**src/rtl/t_ff_toggle_arbiter.sv**
```systemverilog
// Round-robin arbiter sharing one T flip-flop among NREQ toggle requesters,
// with a programmable idle gap after every toggle and Q kept internally.
module t_ff_toggle_arbiter #(
    parameter int unsigned NREQ  = 4,
    parameter int unsigned GAP_W = 4
) (
    input  logic             CLK,
    input  logic             Reset,
    input  logic [NREQ-1:0]  req,
    input  logic [GAP_W-1:0] gap,
    output logic             T,
    output logic             Q,
    output logic [NREQ-1:0]  grant,
    output logic [NREQ-1:0]  ack,
    output logic [NREQ-1:0]  pending,
    output logic             busy
);

    localparam int unsigned PTR_W = (NREQ > 1) ? $clog2(NREQ) : 1;

    typedef enum logic [1:0] {
        IDLE  = 2'd0,
        GRANT = 2'd1,
        GAP   = 2'd2
    } state_t;

    state_t             state;
    state_t             state_nxt;
    logic [PTR_W-1:0]   ptr;
    logic [PTR_W-1:0]   ptr_inc;
    logic [PTR_W-1:0]   winner;
    logic [PTR_W-1:0]   winner_nxt;
    logic [PTR_W-1:0]   rr_sel;
    logic               rr_found;
    logic [GAP_W-1:0]   gap_cnt;

    // Round-robin search of pending starting at ptr, wrapping modulo NREQ
    always_comb begin
        int unsigned idx;
        rr_found = 1'b0;
        rr_sel   = '0;
        idx      = 0;
        for (int unsigned i = 0; i < NREQ; i++) begin
            idx = (32'(ptr) + i) % NREQ;
            if (!rr_found && pending[PTR_W'(idx)]) begin
                rr_found = 1'b1;
                rr_sel   = PTR_W'(idx);
            end
        end
    end

    assign ptr_inc = (winner == PTR_W'(NREQ - 1)) ? '0 : winner + PTR_W'(1);

    always_ff @(posedge CLK or posedge Reset) begin
        if (Reset) begin
            state <= IDLE;
        end else begin
            state <= state_nxt;
        end
    end

    always_comb begin
        state_nxt  = state;
        winner_nxt = winner;
        case (state)
            IDLE: begin
                if (pending != '0) begin
                    state_nxt  = GRANT;
                    winner_nxt = rr_sel;
                end
            end
            GRANT: begin
                state_nxt = (gap != '0) ? GAP : IDLE;
            end
            GAP: begin
                if (gap_cnt == GAP_W'(1)) begin
                    state_nxt = IDLE;
                end
            end
            default: state_nxt = IDLE;
        endcase
    end

    // Datapath; T/grant/busy are registered from the next-state decode
    always_ff @(posedge CLK or posedge Reset) begin
        if (Reset) begin
            pending <= '0;
            ptr     <= '0;
            winner  <= '0;
            gap_cnt <= '0;
            Q       <= 1'b0;
            T       <= 1'b0;
            grant   <= '0;
            busy    <= 1'b0;
        end else begin
            pending <= (pending & ~grant) | req;
            winner  <= winner_nxt;
            T       <= (state_nxt == GRANT);
            grant   <= (state_nxt == GRANT) ? (NREQ'(1) << winner_nxt) : '0;
            busy    <= (state_nxt != IDLE);
            if (state == GRANT) begin
                Q       <= ~Q;
                ptr     <= ptr_inc;
                gap_cnt <= gap;
            end else if (state == GAP) begin
                gap_cnt <= gap_cnt - GAP_W'(1);
            end
        end
    end

    assign ack = grant;

endmodule

```
**config.mk**
```make
export PLATFORM = asap7
export DESIGN_NAME = t_ff_toggle_arbiter
export DESIGN_NICKNAME = d
export VERILOG_FILES = /design/src/rtl/t_ff_toggle_arbiter.sv
export SDC_FILE = /design/constraint.sdc
export NUM_CORES = 1
export LEC_CHECK = 0
export BUFFER_PORTS_ARGS = -buffer_cell BUFx4_ASAP7_75t_R
export CAP_MARGIN = 20
export CELL_PAD_IN_SITES_DETAIL_PLACEMENT = 0
export CELL_PAD_IN_SITES_GLOBAL_PLACEMENT = 1
export CORE_MARGIN = 1
export CORE_UTILIZATION = 39
export CORNER = WC
export DETAILED_ROUTE_END_ITERATION = 12
export PLACE_DENSITY = 0.75
export SYNTH_ARGS = -nofsm -noshare
export SYNTH_HDL_FRONTEND = slang
export SYNTH_SLANG_ARGS = --single-unit
```
**constraint.sdc**
```tcl
# times in ps, capacitances in fF
create_clock -name CLK -period 367 [get_ports CLK]
set_clock_uncertainty 5 [all_clocks]
set_input_delay 36.7 -clock CLK [delete_from_list [all_inputs] [get_ports CLK]]
set_output_delay 36.7 -clock CLK [all_outputs]
set_load 0.5 [all_outputs]
```
### After elaboration in Yosys (flattened, before gate mapping)

Index checks and enable logic that the tools add are counted.

* bits in registers: 21
* input port bits: 10
* output and inout bits: 15

* add/sub/neg operators: 5
* $lt $le $gt $ge: 4
* equality and inequality tests: 5
* shift-type cells: 1
* mux-type cells: 25
* bitwise operators: 4
* reductions and logical operators: 11

Operators by type and width (number)
* 2-bit two-way mux: 10
* 2-bit by 3-bit < comparator with 1-bit output (second input constant): 4
* 4-bit two-way mux: 3
* 1-bit binary-select mux with 2-bit select: 4
* 4-bit nonzero test: 2
* 1-bit two-way mux: 7
* 2-bit one-hot mux with 3 select lines: 1
* 2-bit by 1-bit adder with 2-bit output (second input constant): 2
* 2-bit adder (second input constant): 2
* 4-bit AND: 1
* 2-bit by 1-bit == test with 1-bit output (second input constant): 2
* 2-bit == test (second input constant): 2
* 4-bit by 1-bit == test with 1-bit output (second input constant): 1
* 4-bit NOT: 1
* 4-bit bitwise OR: 1
* 2-bit nonzero test: 2
* 1-bit by 2-bit << shifter with 4-bit output (first input constant): 1
* 4-bit by 1-bit subtractor with 4-bit output (second input constant): 1
* 1-bit logical AND: 3
* 1-bit logical NOT: 3
* 2-bit logical NOT: 1
* 1-bit NOT: 1

### Depth between registers and ports, before layout

Gate-level depths: netlist of run 1.

* word-level depth: 16
* gate-level depth with buffers: 5
* depth with buffers taken out: 5

### Least setup slack after synthesis of run 1

OpenSTA, ideal clock, no wires.

* path kind: register -> register
* from: register pending[2]
* to: register grant[1], in the netlist ack[1]
* arrival time: 319.5 ps
* required time: 328.4 ps
* setup slack: 8.8 ps
* stages on the path, launching flop included: 6
* clock period less this slack: 358.2 ps
* cells stage by stage: DFFASRHQNx1 NAND2x1 OA211x2 BUFx6f AND4x2 AND2x4

* elaborated cells on any way between the ends: 29
* classes of those cells: eq/ne (1); shift (1); mux (20); reduce/logical (7)

RTL lines
* start, declared: RTL line 15 `output logic [NREQ-1:0] pending,`
* start signal, assigned: RTL line 96 `pending <= (pending & ~grant) | req;`
* 4-bit nonzero test: RTL line 67 `if (pending != '0) begin`
* 2-bit two-way mux: RTL line 67
* 2-bit one-hot mux with 3 select lines: RTL line 65 `case (state)`
* via state_nxt[0]: RTL line 28 `state_t state_nxt;`
* 2-bit by 1-bit == test with 1-bit output: RTL line 99 `grant <= (state_nxt == GRANT) ? (NREQ'(1) << winner_nxt) : '0;`
* 4-bit two-way mux: RTL line 99
* end signal, assigned: RTL line 99
* end, declared: RTL line 13 `output logic [NREQ-1:0] grant,`

The timed path passes the listed nets, and every way through them passes these cells. The select of a mux whose other input is x is not followed.
A chain may end at the register's enable or synchronous reset.

### Final worst setup path of run 1

* from: register ptr[1]
* to: register grant[1], in the netlist ack[1]

* cells in the longest elaborated chain, start to end: 16
* elaborated cells on any way between the ends: 28
* classes of those cells: add/sub (3); shift (1); mux (18); reduce/logical (6)

RTL lines
* start, declared: RTL line 29 `logic [PTR_W-1:0] ptr;`
* start signal, assigned: RTL line 103 `ptr <= ptr_inc;`
* parallel branches: the longest is 11 deep, another holds 2-bit by 1-bit adder with 2-bit output
* 2-bit two-way mux *: RTL line 45 `if (!rr_found && pending[PTR_W'(idx)]) begin`
* 2-bit two-way mux *: RTL line 67
* 2-bit two-way mux *: RTL line 65
* 1-bit by 2-bit << shifter with 4-bit output *: RTL line 99
* 4-bit two-way mux *: RTL line 99

Mark *: on every way between the ends. The select of a mux whose other input is x is not followed.

==> key figures, run 1 <==
Synthesis
  – Seq/Total Area, Yosys: 49.1%
  – Ys flop type: DFFASRHQNx1
  – Yosys warnings: 1
  – Cell area after synthesis: 15.4 sq um
  – Synth cell types: 30
  – Yosys reg bits: 20
  – Post-synthesis cell count: 108
  – Post-synth ARST share: 100%
  – Synthesized area per cell: 0.143 sq um

Pwr
  – Leak: 212 nW
  – P_int: 0.000181 W
  – NetSw: 0.000102 W
  – Combinational Power Share: 54.3%
  – Fraction of power consumed by sequential logic: 35.3%
  – VDD IR max: 3.68 mV
  – Sw Share: 35.9%
  – Cell Pwr Density: 13,500 nW/um^2
  – Clock power frac: 10.4%

Timing
  – Peak Freq: 2790 MHz
  – Least-Margin Pin Slew: 259 ps
  – Final hold violations: 0
  – Tcrit/Tclk final: 97.5%
  – Final setup fails: 0
  – Max-slew violations: 0
  – Unrepaired setup endpoints after global routing: true
  – Tmin final: 358 ps
  – Slew HR: 19.0%
  – Hold_ws: 9.83 ps

Job
  – Max_cap viols: 0

Final layout
  – Nets: 174
  – Area of the multi-input gates: 6.27 sq um
  – Synth-to-layout area growth: 36.0%
  – Sequential cell area: 7.58 sq um
  – Layout cell share with drive strength beyond 1: 38.0%
  – Final instance area: 21.0 sq um
  – Fillers: 203
  – # diodes: 0

Hold path
  – Min-delay src: gap[2]
  – Hold/Removal Path Class: primary input to flip-flop
  – Hold worst-path end: gap_cnt[2]
  – Min-Delay Path Depth: 2

Worst setup path
  – Critical Path AT: 400 ps
  – Max stage delay cell, worst path: DFFASRHQNx1
  – Worst-path cell chain: NAND2x1, OR3x1, OA21x2, AND4x2, AND2x4
  – Max FO, Critical Path: 5
  – CP Launch Type: flip-flop
  – FF-to-FF Start: ptr[1]
  – Critical Path Start: ptr[1]
  – Crit path required time: 409 ps
  – Crit path kind: flip-flop to flip-flop
  – Worst Setup End Kind: flip-flop
  – R2R setup slack: 9 ps
  – Reg2reg path depth: 5
  – Slowest stage delay, CP: 127 ps
  – FF-to-FF End: ack[1]

Placed design
  – Port-buffer cells: 24
  – DP Area: 20.0 sq um
  – RePlAce Congestion: 0.483
  – Placed wire-length estimate: 220 um

Clock tree
  – Longest Clk Path Bufs: 2
  – CTS tree: done
  – CTS sink count: 20
  – Clk root buf: BUFx2
  – H-tree Lvls: 1
  – CTS clk-pin slew, worst paths: 51 ps
  – Worst skew pair latency: 71 ps
  – Cts bufs inserted: 3

Floorplan
  – Die height: 8.29 um
  – Cell Rows: 22
  – Chip width: 8.29 um
  – Die ar.: 68.7 sq um
  – I/O pin total: 25
  – Core ar.: 36.9 sq um
  – Starting Density: 41.8%

Detailed routing
  – Post-Route WL: 284 um
  – Initial DRC count: 25
  – Via count: 1,135
  – M3 WL: 124 um
  – Vias per inst: 5.48
  – Post-route ant nets: 0
  – Wire length on M2: 114 um
  – DR WL/cell: 1.37 um
  – # DRC: 0
  – Number of iterations in the first detailed-routing pass: 4
  – M4 WL: 24 um

Status
  – Outcome: completed

Global routing
  – First-pass GRT wire length: 484 um
  – Grt total ovfl: 0
  – Vias in the first global route: 1,087
  – GRT Overall Usage: 5.68%
  – Largest net degree at the start of global routing: 21
## critical path: cells and delay by family, from the launching register on
kind	cells	cell delay, ps
and+or+nand+nor	4	172
DFF	1	127
AOI/OAI and AO/OA	1	31
## layout make-up
type	count	area share [%]
clock buffers	4	1.88
inverters	22	4.86
multi-input cells	59	29.9
flip-flops and latches	20	36.1
well taps	44	6.12
tie cells	20	4.17
repair buffers	38	17.0
## sequential cells by signal (all words and copies together), names as in the netlist
signal	cells
busy	1
Q	1
ack	4
gap_cnt	4
ptr	2
pending	4
winner	2
state	2
## synthesized netlist by cell type, types with 2 or more instances
cell type / count / area [sq um]
BUFx2: 5 / 0.365
INVx1: 19 / 0.831
DFFASRHQNx1: 20 / 7.58
AND4x1: 2 / 0.204
AOI21x1: 3 / 0.350
NOR3x1: 2 / 0.321
OR3x1: 6 / 0.525
AO21x1: 11 / 0.962
NOR2x1: 2 / 0.175
NAND2x1: 5 / 0.437
OA211x2: 2 / 0.233
AND3x1: 4 / 0.350
AND2x4: 2 / 0.292
INVx2: 2 / 0.117
OA21x2: 4 / 0.408
AND2x2: 3 / 0.262
OR4x1: 3 / 0.306
## cell families after synthesis
group,share of synthesized area (%)
AO/OA/AOI/OAI,18.6
XOR/XNOR,2.08
buffers and inverters,9.92
flip-flops,49.1
other,0.284
AND/OR/NAND/NOR,19.9
## repair_timing
| action | CTS | global route |
|---|---|---|
| hold buffers | 5 | 0 |
| endpoints found under the hold margin | 5 | 0 |
| setup endpoints to repair | 0 | 4 |
| setup buffers | 0 | 2 |
| gates resized for setup | 0 | 1 |
## how the worst max path moves through the flow
stage,slack (ps),to,cells past startpoint
finish,9,ack[1],5
global route,-0.2,ack[1],5
detailed placement,8,ack[0],5
floorplan,9,ack[1],5
CTS,3,ack[0],5
global placement,12,ack[0],5
## layer usage
metal  part of all wire (%)  global-route usage [%]  vias up
M5                      7.0                    3.51        0
M2                       40                    13.6      599
M4                      8.5                    1.65       22
M7                        0                       0        -
M3                       44                    9.56       67
M1                        -                       -      447
M6                        0                       0        0
## cell usage in the layout, fill, tap and decap left out, types with 2 or more instances in the layout
cell type / n
NAND2x1: 5
AND2x4: 2
AND3x1: 4
BUFx4: 24
TIEHIx1: 20
AO21x1: 11
AOI21x1: 3
AND4x1: 2
INVx2: 2
OA21x2: 4
OR4x1: 3
BUFx2: 15
OR3x1: 6
INVx1: 19
NOR3x1: 2
DFFASRHQNx1: 20
AND2x2: 3
OA211x2: 2
NOR2x1: 2
## power groups by stage
stage | Clock [W] | Combinational [W] | Sequential (W)
6_report | 0.0000295 | 0.000154 | 0.0000999
2_1_floorplan | 0 | 0.000112 | 0.000102
3_5_place_dp | 0 | 0.000150 | 0.000102
5_1_grt | 0.0000314 | 0.000162 | 0.000102
4_1_cts | 0.0000301 | 0.000151 | 0.000101
3_3_place_gp | 0 | 0.000149 | 0.000102
## per-stage QoR
step / setup TNS [ps] / worst slack, ps / std cells / power [W] / utilization [%]
floorplan: 0 / 8.84 / 127 / 0.000214 / -
global placement: 0 / 11.6 / 196 / 0.000251 / 54.2
detailed placement: 0 / 7.98 / 196 / 0.000252 / 54.2
CTS: 0 / 2.51 / 205 / 0.000282 / 56.2
global route: -0.237 / -0.237 / 207 / 0.000295 / 56.9
finish: 0 / 9.08 / 207 / 0.000283 / 56.9
Power figures use the tool's default switching activity.
==> run 2: changes to the inputs <==
- CELL_PAD_IN_SITES_DETAIL_PLACEMENT: 0 -> not set
- CELL_PAD_IN_SITES_GLOBAL_PLACEMENT: 1 -> not set
- CORE_UTILIZATION: 39 -> 49
- PLACE_DENSITY: 0.75 -> 0.74
==> key figures, run 2 (synthesis results as in run 1) <==
Global routing
  – Grt total ovfl: 0
  – Largest net degree at the start of global routing: 21
  – Vias in the first global route: 1,122
  – GRT Overall Usage: 6.69%
  – First-pass GRT wire length: 503 um

Placed design
  – RePlAce Congestion: 0.462
  – DP Area: 19.9 sq um
  – Placed wire-length estimate: 238 um
  – DP Cell Count: 192
  – Port-buffer cells: 24

Floorplan
  – I/O pin total: 25
  – Chip width: 7.61 um
  – Core ar.: 30.0 sq um
  – Starting Density: 51.4%
  – Die height: 7.61 um
  – Die ar.: 57.9 sq um
  – Cell Rows: 20

Clock tree
  – Worst skew pair latency: 72 ps
  – CTS tree: done
  – Cts bufs inserted: 3
  – Longest Clk Path Bufs: 2
  – CTS clk-pin slew, worst paths: 60 ps
  – H-tree Lvls: 1
  – Clk root buf: BUFx2
  – CTS sink count: 20

Worst setup path
  – Reg2reg path depth: 5
  – Worst Setup End Kind: flip-flop
  – FF-to-FF End: ack[1]
  – CP Launch Type: flip-flop
  – FF-to-FF Start: ptr[1]
  – Critical Path AT: 404 ps
  – Crit path kind: flip-flop to flip-flop
  – Max FO, Critical Path: 5
  – R2R setup slack: 12 ps
  – Crit path required time: 415 ps

Timing
  – Peak Freq: 2820 MHz
  – Least-Margin Pin Slew: 257 ps
  – Slew HR: 19.6%
  – Final hold violations: 0
  – Final setup fails: 0
  – Total Neg Setup Slack: 0 ps
  – Hold_ws: 8.81 ps
  – Unrepaired setup endpoints after global routing: false
  – Max-slew violations: 0
  – Tmin final: 355 ps
  – Tcrit/Tclk final: 96.8%

Final layout
  – Layout cell share with drive strength beyond 1: 38.0%
  – # diodes: 0
  – Final instance area: 20.8 sq um
  – Synth-to-layout area growth: 35.0%
  – Fillers: 184
  – Nets: 174
  – Most frequent cells in the layout: BUFx4 (24), DFFASRHQNx1 (20), TIEHIx1 (20)
  – Finished Layout Cells: 203
  – Most common cell after layout, fill and taps aside: BUFx4
  – Layout Utilization: 69.3%

Detailed routing
  – Number of iterations in the first detailed-routing pass: 4
  – # DRC: 0
  – Vias per inst: 5.71
  – Via count: 1,160
  – Post-route ant nets: 0
  – DR WL/cell: 1.50 um
  – Post-Route WL: 305 um
  – M4 WL: 23 um
  – Wire length on M2: 112 um
  – Initial DRC count: 60
  – M3 WL: 156 um

Status
  – Outcome: completed

Hold path
  – Min-Delay Path Depth: 2
  – Min-delay src: gap[2]
  – Hold/Removal Path Class: primary input to flip-flop
  – Hold worst-path end: gap_cnt[2]

Pwr
  – VDD IR max: 7.92 mV
  – Cell Pwr Density: 13,500 nW/um^2
  – Leak: 213 nW

Job
  – Max_cap viols: 0
-- run 2: cell types whose count changed in the layout (fill, tap and decap cells not counted), sizes merged --
cell | previous run | this run
BUF | 42 | 41
INV | 22 | 23
-- run 2: metrics by stage --
stage / setup slack (ps) / total power, W
2_1_floorplan: 8.84 / 0.000214
3_3_place_gp: 15.2 / 0.000250
3_5_place_dp: 7.25 / 0.000253
4_1_cts: 1.91 / 0.000277
5_1_grt: 0.476 / 0.000291
6_report: 11.9 / 0.000280
-- run 2: report_power, final --
part | total, W | internal (W) | switching, W
Combinational | 0.000157 | 0.0000869 | 0.0000698
Clock | 0.0000242 | 0.00000757 | 0.0000166
Sequential | 0.0000994 | 0.0000811 | 0.0000182
Total | 0.000280 | 0.000176 | 0.000105
-- run 2: how the worst max path moves through the flow --
stage | depth (start not counted) | from | slack [ps] | endpoint
floorplan | 5 | pending[2] | 9 | ack[1]
finish | 5 | ptr[1] | 12 | ack[1]
CTS | 5 | pending[2] | 2 | ack[0]
detailed placement | 5 | pending[2] | 7 | ack[0]
global placement | 5 | pending[2] | 15 | ack[1]
global route | 5 | ptr[1] | 0.5 | ack[2]
-- run 2: worst max-delay path, cell delays in order, from the launching register on --
cell         delay (ps)
DFFASRHQNx1         128
NAND2x1              35
OR3x1                31
OA21x2               31
AND4x2               71
AND2x4               36
-- run 2: repair_timing --
action / CTS / global route
endpoints found under the setup margin: 0 / 4
hold endpoints to repair: 5 / 0
hold buffers: 5 / 0
setup buffers: 0 / 2
resized for setup: 0 / 0
-- run 2: layout make-up --
type,count,area [sq um],area share [%]
sequential,20,7.58,36.4
multi-input combinational,59,6.27,30.1
timing repair buffer,38,3.62,17.4
tap,40,1.17,5.60
inverter,22,1.02,4.90
tie,20,0.875,4.20
clock buffer,3,0.219,1.05
clock inverter,1,0.0729,0.350
-- run 2: routing by layer --
layer	part of all wire, %	GRT usage (%)
M5	4.3	2.60
M7	0	0
M2	37	14.5
M4	7.5	2.12
M6	0	0
M3	51	13.7
==> run 3: changes to the inputs <==
- GPL_ROUTABILITY_DRIVEN: not set -> 0
- SKIP_LAST_GASP: not set -> 1
- clock period: 367 -> 290 ps (I/O delays scaled with it)
==> key figures, run 3 (synthesis results as in run 1) <==
Pwr
  – Tot Pwr: 0.000413 W
  – Cell Pwr Density: 17,800 nW/um^2
  – Leak: 260 nW
  – VDD IR max: 11.7 mV

Worst setup path
  – Crit path required time: 335 ps
  – FF-to-FF End: ack[1]
  – R2R setup slack: -64 ps
  – Worst-path cell chain: INVx2, OR4x1, AO21x1, AND4x2, AND2x4
  – Delay-heaviest family, CP: flip-flops
  – Crit path kind: flip-flop to flip-flop
  – Slowest stage delay, CP: 138 ps
  – Critical path buffers and inverters: 1
  – Critical Path AT: 399 ps
  – Reg2reg path depth: 5
  – FF-to-FF Start: pending[3]
  – Max FO, Critical Path: 7
  – CP Launch Type: flip-flop
  – Max stage delay cell, worst path: DFFASRHQNx1
  – Worst Setup End Kind: flip-flop
  – Critical Path Start: pending[3]

Clock tree
  – H-tree Lvls: 1
  – Longest Clk Path Bufs: 2
  – CTS clk-pin slew, worst paths: 54 ps
  – Worst skew pair latency: 69 ps
  – CTS sink count: 20
  – Cts bufs inserted: 3
  – CTS tree: done
  – Clk root buf: BUFx2

Final layout
  – Nets: 197
  – Finished Layout Cells: 226
  – # diodes: 0
  – Fillers: 135
  – Sequential cell area: 7.58 sq um
  – Most common cell after layout, fill and taps aside: BUFx2
  – Most frequent cells in the layout: BUFx2 (23), DFFASRHQNx1 (20), TIEHIx1 (20), BUFx4 (20), INVx1 (18)
  – Area of the multi-input gates: 6.40 sq um
  – Synth-to-layout area growth: 50.3%
  – Layout cell share with drive strength beyond 1: 46.8%

Detailed routing
  – Vias per inst: 5.62
  – Via count: 1,269
  – DR WL/cell: 1.37 um
  – # DRC: 0
  – Number of iterations in the first detailed-routing pass: 2
  – Post-Route WL: 310 um
  – Initial DRC count: 28
  – Post-route ant nets: 0

Hold path
  – Hold worst-path end: pending[0]
  – Min-delay src: req[0]
  – Hold/Removal Path Class: primary input to flip-flop
  – Min-Delay Path Depth: 3

Placed design
  – Port-buffer cells: 24
  – DP Cell Count: 208
  – Placed wire-length estimate: 237 um

Global routing
  – Largest net degree at the start of global routing: 21
  – GRT Overall Usage: 6.89%
  – First-pass GRT wire length: 515 um
  – Grt total ovfl: 0
  – Vias in the first global route: 1,206

Timing
  – Max-slew violations: 0
  – Hold_ws: 8.58 ps
  – Unrepaired setup endpoints after global routing: true
  – Final setup fails: 18
  – Peak Freq: 2820 MHz
  – Slew HR: 59.5%
  – Tcrit/Tclk final: 122%
  – Least-Margin Pin Slew: 129 ps
  – Final WS setup: -64.3 ps
  – Tmin final: 354 ps
  – Final hold violations: 0

Floorplan
  – I/O pin total: 25
  – Die height: 7.61 um
  – Chip width: 7.61 um
  – Starting Density: 51.4%
  – Cell Rows: 20
  – Core ar.: 30.0 sq um
  – Die ar.: 57.9 sq um

Job
  – Max_cap viols: 0

Status
  – Outcome: complete, but fails checks
  – Failing checks: negative setup slack
-- run 3: cell types whose count changed in the layout (fill, tap and decap cells not counted), moves of 2 or more --
cell,previous run,this run
AND2x2,3,1
AND2x4,2,4
BUFx2,15,23
BUFx3,0,14
BUFx4,24,20
BUFx6f,2,6
INVx3,2,0
-- run 3: how the worst max path moves through the flow --
stage	end	slack [ps]	depth (start not counted)
2_1_floorplan	ack[1]	-67	5
3_3_place_gp	ack[1]	-56	5
3_5_place_dp	ack[0]	-63	5
4_1_cts	ack[1]	-58	5
5_1_grt	ack[1]	-69	5
6_report	ack[1]	-64	5
-- run 3: report_power, final --
group	internal, W	switching (W)
Clock	0.0000174	0.0000195
Sequential	0.000103	0.0000228
Combinational	0.000150	0.000100
-- run 3: layer usage --
metal	GRT usage, %	wire [um]	vias up
M7	0	0	-
M6	0	0	0
M5	3.25	18	0
M4	2.19	31	21
M3	13.6	153	77
M2	15.0	106	678
M1	-	-	493
-- run 3: area by class of cell --
class,instances,share of cell area [%]
flip-flops and latches,20,32.7
inverters,22,4.53
well taps,40,5.03
tie cells,20,3.77
clock buffers,4,1.70
multi-input cells,59,27.6
repair buffers,61,24.7
-- run 3: repair_timing --
| action | in CTS | in global routing |
|---|---|---|
| setup buffers | 7 | 2 |
| setup endpoints to repair | 15 | 17 |
| endpoints found under the hold margin | 5 | 1 |
| resized for setup | 18 | 11 |
| pin swaps | 4 | 8 |
| hold buffers | 5 | 1 |
-- run 3: stage by stage --
| step | utilization [%] | TNS (ps) | cell area (sq um) | setup slack [ps] |
|---|---|---|---|---|
| global route | 77.2 | -670 | 23.2 | -69.2 |
| finish | 77.2 | -528 | 23.2 | -64.3 |
| detailed placement | 70.1 | -381 | 21.1 | -62.8 |
| CTS | 75.8 | -536 | 22.8 | -58.2 |
| floorplan | - | -402 | 16.3 | -66.7 |
| global placement | 70.1 | -341 | 21.1 | -56.3 |
-- run 3: worst min-delay path, cell delays in order --
cell and delay, ps:
BUFx2 23, BUFx4 37, AO21x1 27
